## config.mk

```make
export PLATFORM = asap7
export DESIGN_NAME = convolution_2d_result_writer
export DESIGN_NICKNAME = d
export VERILOG_FILES = /design/src/rtl/convolution_2d_result_writer.sv
export SDC_FILE = /design/constraint.sdc
export NUM_CORES = 1
export LEC_CHECK = 0
export BUFFER_PORTS_ARGS = -buffer_cell BUFx2_ASAP7_75t_R
export CORE_UTILIZATION = 45
export CORNER = BC
export CTS_BUF_LIST = BUFx16f_ASAP7_75t_R
export DETAILED_ROUTE_END_ITERATION = 7
export PLACE_DENSITY = 0.7
export SKIP_LAST_GASP = 1
export SYNTH_ARGS = -nofsm -noshare
export SYNTH_HDL_FRONTEND = slang
export SYNTH_SLANG_ARGS = --single-unit
```

## constraint.sdc

```tcl
# times in ps, capacitances in fF
create_clock -name ACLK -period 1106 [get_ports ACLK]
set_clock_uncertainty 5 [all_clocks]
set_input_delay 221.2 -clock ACLK [delete_from_list [all_inputs] [get_ports ACLK]]
set_output_delay 221.2 -clock ACLK [all_outputs]
set_load 10 [all_outputs]
```

## src/rtl/convolution_2d_result_writer.sv

```systemverilog
// AXI4 write-only master for the 2-D convolution result stream.
// Emits INCR bursts split at MAX_BURST beats and 4 KB pages, one burst outstanding at a time.
module convolution_2d_result_writer #(
    parameter int AXI_WIDTH_ID = 4,
    parameter int AXI_WIDTH_AD = 32,
    parameter int AXI_WIDTH_DA = 32,
    parameter int AXI_WIDTH_DS = AXI_WIDTH_DA / 8,
    parameter int AXI_ID       = 0,
    parameter int MAX_BURST    = 16,
    parameter int CNT_WIDTH    = 16
) (
    input  logic                    ACLK,
    input  logic                    ARESET,
    input  logic                    start,
    input  logic [AXI_WIDTH_AD-1:0] base_addr,
    input  logic [CNT_WIDTH-1:0]    num_words,
    output logic                    busy,
    output logic                    done,
    output logic                    error,
    input  logic [AXI_WIDTH_DA-1:0] in_data,
    input  logic                    in_valid,
    output logic                    in_ready,
    output logic [AXI_WIDTH_ID-1:0] M_AXI_RST_AWID,
    output logic [AXI_WIDTH_AD-1:0] M_AXI_RST_AWADDR,
    output logic [7:0]              M_AXI_RST_AWLEN,
    output logic [2:0]              M_AXI_RST_AWSIZE,
    output logic [1:0]              M_AXI_RST_AWBURST,
    output logic                    M_AXI_RST_AWVALID,
    input  logic                    M_AXI_RST_AWREADY,
    output logic [AXI_WIDTH_DA-1:0] M_AXI_RST_WDATA,
    output logic [AXI_WIDTH_DS-1:0] M_AXI_RST_WSTRB,
    output logic                    M_AXI_RST_WLAST,
    output logic                    M_AXI_RST_WVALID,
    input  logic                    M_AXI_RST_WREADY,
    input  logic [AXI_WIDTH_ID-1:0] M_AXI_RST_BID,
    input  logic [1:0]              M_AXI_RST_BRESP,
    input  logic                    M_AXI_RST_BVALID,
    output logic                    M_AXI_RST_BREADY,
    output logic [1:0]              state_dbg
);

    localparam int SIZE = $clog2(AXI_WIDTH_DS);

    typedef enum logic [1:0] {
        IDLE = 2'd0,
        ADDR = 2'd1,
        DATA = 2'd2,
        RESP = 2'd3
    } state_t;

    state_t                  state;
    logic [AXI_WIDTH_AD-1:0] addr_q;
    logic [CNT_WIDTH-1:0]    rem_q;
    logic [8:0]              len_q;
    logic [8:0]              beat_q;
    logic                    awvalid_q;
    logic [AXI_WIDTH_AD-1:0] awaddr_q;
    logic [7:0]              awlen_q;
    logic                    done_q;
    logic                    error_q;

    logic [AXI_WIDTH_AD-1:0] next_addr;
    logic [8:0]              len_start;
    logic [8:0]              len_next;
    logic                    w_fire;
    logic                    unused_bid;

    // Beats allowed from this address: the smallest of words left, MAX_BURST
    // and the room before the next 4 KB page.
    function automatic logic [8:0] calc_len(input logic [11:0] page_off,
                                            input logic [CNT_WIDTH-1:0] rem);
        logic [12:0] room;
        logic [31:0] lim;
        room = (13'd4096 - {1'b0, page_off}) >> SIZE;
        lim  = (32'(room) < 32'(MAX_BURST)) ? 32'(room) : 32'(MAX_BURST);
        if (32'(rem) < lim) lim = 32'(rem);
        return 9'(lim);
    endfunction

    assign next_addr  = addr_q + (AXI_WIDTH_AD'(len_q) << SIZE);
    assign len_start  = calc_len(base_addr[11:0], num_words);
    assign len_next   = calc_len(next_addr[11:0], rem_q);
    assign unused_bid = ^M_AXI_RST_BID;

    // Every channel transfers on a cycle where valid and ready are both high;
    // a raised valid is held with stable payload until that cycle.
    assign w_fire = (state == DATA) && in_valid && M_AXI_RST_WREADY;

    assign M_AXI_RST_AWID    = AXI_WIDTH_ID'(AXI_ID);
    assign M_AXI_RST_AWSIZE  = 3'(SIZE);
    assign M_AXI_RST_AWBURST = 2'b01;
    assign M_AXI_RST_AWADDR  = awaddr_q;
    assign M_AXI_RST_AWLEN   = awlen_q;
    assign M_AXI_RST_AWVALID = awvalid_q;
    assign M_AXI_RST_WDATA   = in_data;
    assign M_AXI_RST_WSTRB   = '1;
    assign M_AXI_RST_WVALID  = (state == DATA) && in_valid;
    assign M_AXI_RST_WLAST   = (state == DATA) && (beat_q == 9'd1);
    assign in_ready          = (state == DATA) && M_AXI_RST_WREADY;
    assign M_AXI_RST_BREADY  = (state == RESP);
    assign busy              = (state != IDLE);
    assign done              = done_q;
    assign error             = error_q;
    assign state_dbg         = state;

    always_ff @(posedge ACLK) begin
        if (ARESET) begin
            state     <= IDLE;
            addr_q    <= '0;
            rem_q     <= '0;
            len_q     <= '0;
            beat_q    <= '0;
            awvalid_q <= 1'b0;
            awaddr_q  <= '0;
            awlen_q   <= '0;
            done_q    <= 1'b0;
            error_q   <= 1'b0;
        end else begin
            done_q <= 1'b0;
            case (state)
                IDLE: begin
                    if (start) begin
                        error_q <= 1'b0;
                        if (num_words == '0) begin
                            done_q <= 1'b1;
                        end else begin
                            addr_q    <= base_addr;
                            rem_q     <= num_words;
                            len_q     <= len_start;
                            awaddr_q  <= base_addr;
                            awlen_q   <= 8'(len_start - 9'd1);
                            awvalid_q <= 1'b1;
                            state     <= ADDR;
                        end
                    end
                end
                ADDR: begin
                    if (M_AXI_RST_AWREADY) begin
                        awvalid_q <= 1'b0;
                        beat_q    <= len_q;
                        state     <= DATA;
                    end
                end
                DATA: begin
                    if (w_fire) begin
                        beat_q <= beat_q - 9'd1;
                        rem_q  <= rem_q - CNT_WIDTH'(1);
                        if (beat_q == 9'd1) state <= RESP;
                    end
                end
                RESP: begin
                    if (M_AXI_RST_BVALID) begin
                        if (M_AXI_RST_BRESP != 2'b00) error_q <= 1'b1;
                        addr_q <= next_addr;
                        if (rem_q == '0) begin
                            done_q <= 1'b1;
                            state  <= IDLE;
                        end else begin
                            len_q     <= len_next;
                            awaddr_q  <= next_addr;
                            awlen_q   <= 8'(len_next - 9'd1);
                            awvalid_q <= 1'b1;
                            state     <= ADDR;
                        end
                    end
                end
                default: state <= IDLE;
            endcase
        end
    end

endmodule

```

==> flow_metrics.tcl, run 1 <==
set metrics [dict create \
    netlist_area_um2 100.4 \
    grtUsagem3_pct 17.69 \
    portBuffers 106 \
    ys_top_cells_by_area "DFFHQNx1, BUFx2, AO21x1" \
    grt_pass1_wl_um 3303 \
    max_slew_margin_pct 20.30 \
    clk_latency_ps 40 \
    dieArea_um2 286.7 \
    synth_seq_cells 104 \
    worst_slack_ps 592.3 \
    num_rows 55 \
    hpwl_um 1488 \
    cts_max_level 3 \
    cp_max_fo 36 \
    p_leak_nw 66.40 \
    critical_path.cell_chain "BUFx2, OR4x1, OR5x1, OR4x1, OA21x2, OAI21x1, AO21x1, AO221x1, INVx1" \
    multi_input_area_um2 59.08 \
    finalSetupViolations 0 \
    ys_top_cells_by_count "DFFHQNx1, BUFx2, AO21x1, INVx1, NAND2x1" \
    worst_slew_pin_slew_ps 255.0 \
    swShare_pct 43.31 \
    dr.pass1.iters 4 \
    grt_pass1_vias 6815 \
    worst_path_most_repeated_cell "OR4x1" \
    place_inst 957 \
    core_area_um2 221.3 \
    stdcell_count 973 \
    fmax_mhz 1947 \
    power_mw 1.012 \
    crit_family "compound AO/OA/AOI/OAI gates" \
    synth_cell_types 41 \
    drc_errors 0 \
    register_area_um2 30.33 \
    grt_use_m4_pct 2.791 \
    p_sw_mw 0.4385 \
    power_frac_comb_pct 53.7 \
    cap_violations 0 \
    nFillCells 1173 \
    die_w_um 16.93 \
    yosysWarnings 1 \
    syn_to_final_growth_pct 9.269 \
    crit_type "input port to flip-flop" \
    timing.final.crit_share_pct 46.45 \
    slew_viol_final 0 \
    p_int_mw 0.5739 \
    cts_setup_buffers 0 \
    synth_cells 828 \
    synthArstFlopShare_pct 0 \
    cpPeakStageDelay_ps 105 \
    synthDominantCellAreaShare_pct 30.22 \
    rsz0062_at_grt "false" \
    outcome "finished clean" \
    wl_um 2129 \
    ioPinCount 188 \
    clk_root_buffer_cell "BUFx16f" \
    via_per_inst 7.652 \
    fin_util_pct 49.55 \
    postRouteAntennaNets 0 \
    seq_power_share_pct 29.0 \
    grt_max_degree 55 \
    cp_slowest_cell "AO21x1" \
    grt_util_m2_pct 20.10 \
    vias 7445 \
    routedWlPerCell_um 2.188 \
    cts_hold_buf 0 \
    synthFlopType "DFFHQNx1" \
    drive_above_1_share_pct 35.92 \
    stdcell_area_um2 109.7 \
    cts_tree "built" \
    synth_area_leader_cell "DFFHQNx1" \
    required_ps 1134 \
    cts-resized-gates 0 \
    grtUsageTotal_pct 8.854 \
    dieHeight_um 16.93 \
    pre_cts_ws_ps 554.7 \
    start_util_pct 45.34 \
    hp-class "flip-flop to flip-flop" \
    cts_sinks 104 \
    yosysMostFrequentCell "DFFHQNx1" \
    arrival_ps 542 \
    worstSetupStartpointType "input port" \
    fin_hold_ws_ps 31.01 \
    peakVddDrop_uv 2505 \
    antenna_cells 0 \
    critPathBufInv 2 \
    gp_congestion 0.5643 \
    clkTransAtPathRegs_ps 12 \
    min_period_ps 513.7 \
    synth_area_per_cell_um2 0.1212 \
    cts_buffers 9 \
    grt-busiest-layer "M2" \
    grt_overflow_total 0 \
    hold_viol 0 \
    yosysSeqAreaShare_pct 30.22 \
    layout.nets 952 \
    power_density_mw_per_mm2 9233 \
    placed_area_um2 104.5 \
    cp-end-kind "flip-flop" \
    clock_path_buffers 2 \
    clock_power_share_pct 17.3 \
    drt_iter0_drc 154 \
    finalSetupTns_ps 0 \
]
==> power groups by stage <==
stage                     combinational (mW)  clock, mW  sequential [mW]
after detailed placement               0.541          0            0.298
after global placement                 0.540          0            0.297
after global routing                   0.563      0.180            0.297
after floorplan                        0.502          0            0.284
after CTS                              0.543      0.176            0.293
final                                  0.544      0.175            0.293
==> per-layer routing <==
metal / wire length [µm] / vias up
M1: - / 2890
M2: 838 / 4018
M3: 1012 / 389
M4: 189 / 136
M5: 87 / 12
M6: 1 / 0
M7: 0 / -
==> cell families (layout without fill, tap and decap cells) <==
logic type                 after synthesis  count (layout)  share of synthesized area, %
AOI/OAI and AO/OA                      284             284                         32.25
xor gates and xnor gates                31              31                         4.969
adders and majority gates                3               3                        0.4649
buffers and inverters                  177             201                         10.82
DFF                                    104             104                         30.22
other                                    2              13                       0.08717
and+or+nand+nor                        227             227                         21.18
==> final timing paths <==
| path | start | to | slack [ps] | cells past startpoint |
|---|---|---|---|---|
| worst min-delay path | M_AXI_RST_AWADDR[17]$_SDFFE_PP0P_ | M_AXI_RST_AWADDR[17]$_SDFFE_PP0P_ | 31 | 1 |
| worst max register to register | state_dbg[0]$_SDFFE_PP0P_ | M_AXI_RST_AWLEN[6]$_SDFFE_PP0P_ | 647 | 9 |
| worst min register to register | M_AXI_RST_AWADDR[17]$_SDFFE_PP0P_ | M_AXI_RST_AWADDR[17]$_SDFFE_PP0P_ | 31 | 1 |
| worst max-delay path | num_words[9] | M_AXI_RST_AWADDR[10]$_SDFFE_PP0P_ | 592 | 9 |
==> registers in the layout, indices dropped and copies added, names as in the netlist, 2 cells and up <==
register	flops
M_AXI_RST_AWADDR	32
addr_q	32
M_AXI_RST_AWLEN	5
state_dbg	2
len_q	5
beat_q	9
rem_q	16
==> layout by cell type (no fill, tap or decap), types with 12 or more instances in the layout <==
cell and instances:
BUFx2 106, DFFHQNx1 104, AO21x1 76, INVx1 76
NAND2x1 54, OA21x2 50, AND2x2 42, AOI21x1 40
OA211x2 39, AND3x1 36, OAI21x1 22, OR3x1 22
NOR2x1 21, XNOR2x2 17, OR2x2 14, AO221x1 14
XOR2x2 13, BUFx16f 13, AND4x1 12
==> area by class of cell <==
| type | instances | area share (%) |
|---|---|---|
| well taps | 110 | 2.925 |
| flip-flops and latches | 104 | 27.66 |
| inverters | 76 | 3.032 |
| clock buffers | 13 | 3.803 |
| repair buffers | 109 | 7.286 |
| clock inverters | 3 | 0.9041 |
| multi-input cells | 545 | 53.88 |
| tie cells | 13 | 0.5185 |
No activity file was read; power rests on OpenSTA's default activity.
==> run 2: changes to the inputs <==
--- a/config.mk
+++ b/config.mk
@@ -5,12 +5,13 @@
 export SDC_FILE = /design/constraint.sdc
 export NUM_CORES = 1
 export LEC_CHECK = 0
+export ABC_AREA = 1
 export BUFFER_PORTS_ARGS = -buffer_cell BUFx2_ASAP7_75t_R
 export CORE_UTILIZATION = 45
 export CORNER = BC
 export CTS_BUF_LIST = BUFx16f_ASAP7_75t_R
 export DETAILED_ROUTE_END_ITERATION = 7
-export PLACE_DENSITY = 0.7
+export PLACE_DENSITY = 0.69
 export SKIP_LAST_GASP = 1
 export SYNTH_ARGS = -nofsm -noshare
 export SYNTH_HDL_FRONTEND = slang
==> constraint.sdc (replaced) <==
# times in ps, capacitances in fF
create_clock -name ACLK -period 495 [get_ports ACLK]
set_clock_uncertainty 5 [all_clocks]
set_input_delay 99 -clock ACLK [delete_from_list [all_inputs] [get_ports ACLK]]
set_output_delay 99 -clock ACLK [all_outputs]
set_load 10 [all_outputs]
==> run 2 against run 1 <==
Core utilization about the same. Critical endpoint is now M_AXI_RST_AWLEN[3]$_SDFFE_PP0P_. Flip-flop and latch count stayed put. Register-to-register slack worse by 580 ps. Global-route usage is 0.37 points lower. Worst hold slack better by 1.4 ps. First-iteration DRC count down 16%. Design area rose by 4.0%. Wire length shrank 3.3%. Synthesized cell count increased by 13%. Cell count up 12%. Critical path type is now flip-flop to flip-flop. Combinational power rose by 140%. Via count increased by 0.55%.
==> flow_metrics.tcl, run 2 <==
set metrics [dict create \
    yosysWarnings 1 \
    clkTransAtPathRegs_ps 11 \
    peakVddDrop_uv 5551 \
    fmax_mhz 2326 \
    antenna_cells 0 \
    ys_top_cells_by_area "DFFHQNx1, AO21x1, AOI21x1" \
    ys_top_cells_by_count "INVx1, AO21x1, DFFHQNx1" \
    power_mw 2.292 \
    clk_latency_ps 39 \
    reg2reg_depth 21 \
    min_period_ps 430.0 \
    stdcell_area_um2 114.0 \
    grtUsageTotal_pct 8.483 \
    synthArstFlopShare_pct 0 \
    routedWlPerCell_um 1.883 \
    cts_hold_buf 0 \
    outcome "finished clean" \
    gp_congestion 0.5625 \
    yosysSeqAreaShare_pct 28.93 \
    cts_tree "built" \
    power_density_mw_per_mm2 20100 \
    drc_errors 0 \
    cts-resized-gates 0 \
    cap_violations 0 \
    nFillCells 1286 \
    hold_viol 0 \
    finalSetupViolations 0 \
    grt_overflow_total 0 \
    netlist_area_um2 104.8 \
    synthFlopType "DFFHQNx1" \
    synth_cells 933 \
    min_path_cells 1 \
    drive_above_1_share_pct 29.46 \
    cp_max_fo 5 \
    mostFrequentLayoutCells "INVx1, AO21x1, BUFx2, DFFHQNx1, AOI21x1" \
    drt_iter0_drc 129 \
    synth_area_per_cell_um2 0.1123 \
    layout.nets 1070 \
    die_w_um 17.26 \
    dr.pass1.iters 2 \
    syn_to_final_growth_pct 8.805 \
    crit_type "flip-flop to flip-flop" \
    arrival_ps 453 \
    ioPinCount 188 \
    layout_commonest_cell "INVx1" \
    via_per_inst 6.849 \
    wl_um 2058 \
    postRouteAntennaNets 0 \
    worst_slew_pin_slew_ps 133.3 \
    required_ps 518 \
    synth_seq_cells 104 \
    timing.final.crit_share_pct 86.87 \
    num_rows 56 \
    grt_max_degree 60 \
    clock_path_buffers 2 \
    p_leak_nw 69.19 \
    yosysMostFrequentCell "INVx1" \
    max_slew_margin_pct 58.35 \
    rsz0062_at_grt "false" \
    synth_cell_types 42 \
    dieArea_um2 297.9 \
    grt_pass1_wl_um 3354 \
    cts_buffers 9 \
    start_util_pct 45.52 \
    synth_area_leader_cell "DFFHQNx1" \
    cp-end-kind "flip-flop" \
    fin_hold_ws_ps 32.37 \
    worstSetupStartpointType "flip-flop" \
    hp-class "flip-flop to flip-flop" \
    finalSetupTns_ps 0 \
    cts_setup_buffers 0 \
    fin_util_pct 49.53 \
    core_area_um2 230.2 \
    placed_area_um2 110.1 \
    synthDominantCellAreaShare_pct 28.93 \
    cts_max_level 3 \
    cts_sinks 104 \
    clk_root_buffer_cell "BUFx16f" \
    vias 7486 \
    portBuffers 106 \
    hpwl_um 1557 \
    slew_viol_final 0 \
    grt_pass1_vias 7165 \
    dieHeight_um 17.26 \
]
-- run 2: cell types whose count changed after synthesis, sizes merged, moves of 9 or more --
cell   delta
OA211    -23
NOR2     +47
OA21      +9
AND3      -9
OR2      -12
XNOR2    -12
AOI21    +46
AO221    -13
OR3      -21
INV      +80
AO21     +43
AND4      -9
XOR2      +9
-- run 2: cell type report --
type	count	area [µm²]	share of cell area (%)
inverter	156	6.896	6.047
sequential	104	30.33	26.59
tie	13	0.5686	0.4986
clock buffer	11	3.528	3.094
tap	112	3.266	2.864
multi-input combinational	577	60.48	53.03
timing repair buffer	115	8.573	7.517
clock inverter	5	0.4082	0.3580
-- run 2: cell families (layout without fill, tap and decap cells) --
kind of cell,Yosys count,after routing,share of synthesized area [%]
AND/OR/NAND/NOR,224,224,20.43
XOR/XNOR,28,28,4.368
other,2,13,0.08346
buffers and inverters,250,287,13.28
flip-flops,104,104,28.93
AO/OA/AOI/OAI,324,324,32.70
adder cells (fa/ha/maj),1,1,0.1947
-- run 2: worst paths after layout --
path,to,slack [ps],from
worst min-delay path,M_AXI_RST_AWVALID$_SDFFE_PP0P_,32,M_AXI_RST_AWVALID$_SDFFE_PP0P_
worst max-delay path,M_AXI_RST_AWLEN[3]$_SDFFE_PP0P_,65,len_q[0]$_SDFFE_PP0P_
worst max register to register,M_AXI_RST_AWLEN[3]$_SDFFE_PP0P_,65,len_q[0]$_SDFFE_PP0P_
worst min register to register,M_AXI_RST_AWVALID$_SDFFE_PP0P_,32,M_AXI_RST_AWVALID$_SDFFE_PP0P_
-- run 2: power breakdown --
part	internal, mW	total, mW	leakage (nW)	switching (mW)
Sequential	0.548	0.665	16.8	0.118
Clock	0.207	0.344	3.88	0.137
Combinational	0.490	1.28	48.5	0.792
Total	1.25	2.29	69.2	1.05
-- run 2: layer usage --
metal | vias to the layer above | track usage (%) | share of wire (%) | routed length, µm
M5 | 14 | 2.655 | 4.4 | 90
M1 | 3058 | - | - | -
M2 | 3969 | 19.92 | 42 | 857
M4 | 144 | 2.110 | 6.6 | 135
M7 | - | 0 | 0 | 0
M3 | 301 | 16.65 | 47 | 974
M6 | 0 | 0.1252 | 0.049 | 1
-- run 2: through the flow --
stage | instances | setup slack, ps
2_1_floorplan | 944 | 101.8
3_5_place_dp | 1077 | 71.17
3_3_place_gp | 1077 | 74.24
6_report | 1093 | 64.98
4_1_cts | 1093 | 68.62
5_1_grt | 1093 | 52.70
-- run 2: worst max-delay path, stage by stage (launching register included) --
cell,delay [ps]
DFFHQNx1,50
NOR2x1,18
INVx1,13
FAx1,50
NOR3x1,25
NAND2x1,20
AOI21x1,16
NOR2x2,11
NAND2x1,11
NOR2x2,11
NAND3x1,15
XOR2x1,22
NAND2x1,13
OAI21x1,9
AOI21x1,22
INVx3,14
NAND2x1,13
AOI21x1,17
NAND2x2,16
NOR2x2,13
OR2x2,20
AOI21x1,8
==> run 3: changes to the inputs <==
--- a/config.mk
+++ b/config.mk
@@ -6,12 +6,12 @@
 export NUM_CORES = 1
 export LEC_CHECK = 0
 export ABC_AREA = 1
-export BUFFER_PORTS_ARGS = -buffer_cell BUFx2_ASAP7_75t_R
+export CORE_MARGIN = 2
 export CORE_UTILIZATION = 45
 export CORNER = BC
 export CTS_BUF_LIST = BUFx16f_ASAP7_75t_R
 export DETAILED_ROUTE_END_ITERATION = 7
-export PLACE_DENSITY = 0.69
+export DONT_BUFFER_PORTS = 1
 export SKIP_LAST_GASP = 1
 export SYNTH_ARGS = -nofsm -noshare
 export SYNTH_HDL_FRONTEND = slang
==> run 3 against run 2 <==
Count of clock-buffer cells in the layout is the same. Global-route usage shrank 1.3 points. Combinational power shrank 5%.
==> flow_metrics.tcl, run 3 (synthesized netlist as in run 2, its figures left out) <==
set metrics [dict create \
    layout.nets 963 \
    reg2reg_depth 21 \
    arrival_ps 444 \
    fmax_mhz 2372 \
    outcome "finished clean" \
    slew_viol_final 0 \
    cp-end-kind "flip-flop" \
    nFillCells 1244 \
    die_w_um 19.26 \
    critical_path.cell_chain "NOR2x1, INVx1, FAx1, NOR3x1, NAND2x1, AOI21x1, NOR2x2, NAND2x1, NOR2x2, NAND3x1, XOR2x2, NAND2x1, OAI21x1, AOI21x1, INVx3, NAND2x2, AOI21x1, NAND2x2, NOR2x2, OR2x2, AOI21x1" \
    dieArea_um2 371.0 \
    cts_buffers 9 \
    num_rows 55 \
    postRouteAntennaNets 0 \
    worst_path_most_repeated_cell "AOI21x1" \
    clk_root_buffer_cell "BUFx16f" \
    wl_um 2226 \
    wl_m3_um 944 \
    cts_tree "built" \
    hp-class "flip-flop to flip-flop" \
    layout_commonest_cell "INVx1" \
    antenna_cells 0 \
    dr.pass1.iters 3 \
    finalSetupTns_ps 0 \
    vias 7106 \
    grtUsageTotal_pct 7.205 \
    clkTransAtPathRegs_ps 10 \
    clock_path_buffers 2 \
    grt_pass1_vias 6465 \
    power_density_mw_per_mm2 20900 \
    regToRegSetupSlack_ps 73 \
    stdcell_area_um2 106.1 \
    dieHeight_um 19.26 \
    wl_m4_um 224 \
    hold_viol 0 \
    hold_start "M_AXI_RST_AWADDR[4]$_SDFFE_PP0P_" \
    wl_m2_um 926 \
    r2r_end "M_AXI_RST_AWLEN[3]$_SDFFE_PP0P_" \
    placed_area_um2 102.2 \
    max_slew_margin_pct 15.61 \
    cp-endpoint "M_AXI_RST_AWLEN[3]$_SDFFE_PP0P_" \
    portBuffers 0 \
    grt_max_degree 61 \
    via_per_inst 7.229 \
    cts_max_level 3 \
    gp_congestion 0.5544 \
    cts-resized-gates 0 \
    startpoint "len_q[0]$_SDFFE_PP0P_" \
    cp_max_fo 5 \
    finalSetupViolations 0 \
    min_path_cells 1 \
    power_mw 2.216 \
    rsz0062_at_grt "false" \
    cp_slowest_cell "FAx1" \
    cts_setup_buffers 0 \
    cts_hold_buf 0 \
    syn_to_final_growth_pct 1.182 \
    crit_type "flip-flop to flip-flop" \
    p_leak_nw 63.96 \
    regToRegStartpoint "len_q[0]$_SDFFE_PP0P_" \
    stdcell_count 983 \
    ioPinCount 188 \
    start_util_pct 46.52 \
    mostFrequentLayoutCells "INVx1, AO21x1, DFFHQNx1, AOI21x1, NOR2x1" \
    peakVddDrop_uv 6799 \
    clk_latency_ps 40 \
    core_area_um2 225.3 \
    worstSetupStartpointType "flip-flop" \
    cts_sinks 104 \
    place_inst 968 \
    required_ps 518 \
    timing.final.crit_share_pct 85.19 \
    routedWlPerCell_um 2.264 \
    grt_overflow_total 0 \
    drc_errors 0 \
    grt_pass1_wl_um 3419 \
    cpPeakStageDelay_ps 52 \
    drive_above_1_share_pct 20.85 \
    worst_slew_pin_slew_ps 270.0 \
    min_period_ps 421.7 \
    cap_violations 0 \
    drt_iter0_drc 138 \
    hpwl_um 1658 \
]
==> run 3: changes by cell type in the layout (fill, tap and decap cells not counted), sizes merged <==
cell / delta
BUF: -107
INV: -1
==> run 3: through the flow <==
step,util (%),setup WS [ps],hold slack [ps]
6_report,47.07,73.33,31.20
5_1_grt,47.07,51.73,33.34
4_1_cts,47.07,74.81,31.70
3_5_place_dp,45.37,74.67,31.44
3_3_place_gp,45.37,75.35,30.55
2_1_floorplan,-,101.8,29.38
==> run 3: metal layers <==
metal,vias to the layer above,global-route usage (%),part of all wire (%)
M1,2845,-,-
M2,3782,16.78,42
M3,324,12.95,42
M4,145,2.995,10
M5,10,2.654,5.8
M6,0,0.08239,0
M7,-,0,0
==> run 3: report_power, final <==
group | internal, mW | switching, mW
clock | 0.205 | 0.132
sequential | 0.547 | 0.118
combinational | 0.438 | 0.775
total | 1.19 | 1.03
==> run 3: worst min-delay path by stage <==
stage | slack [ps] | endpoint
floorplan | 29 | M_AXI_RST_AWADDR[4]$_SDFFE_PP0P_
global placement | 31 | M_AXI_RST_AWADDR[4]$_SDFFE_PP0P_
detailed placement | 31 | M_AXI_RST_AWADDR[4]$_SDFFE_PP0P_
CTS | 32 | M_AXI_RST_AWADDR[4]$_SDFFE_PP0P_
global route | 33 | M_AXI_RST_AWADDR[4]$_SDFFE_PP0P_
finish | 31 | M_AXI_RST_AWADDR[4]$_SDFFE_PP0P_
==> run 3: critical path, delay by kind of cell, from the launching register on <==
kind                       cells  cell delay, ps
adders and majority gates      1              52
AOI/OAI and AO/OA              5              73
xor gates and xnor gates       1              26
DFF                            1              49
and+or+nand+nor               12             175
buffers and inverters          2              26
==> run 3: final cells by class <==
class                   count  area, µm²  area share [%]
multi-input cells         577      60.54           57.08
clock buffers              11      3.528           3.327
tie cells                  13     0.5686          0.5362
inverters                 156      6.896           6.503
flip-flops and latches    104      30.33           28.59
repair buffers              8     0.6998          0.6599
well taps                 110      3.208           3.024
clock inverters             4     0.2916          0.2750
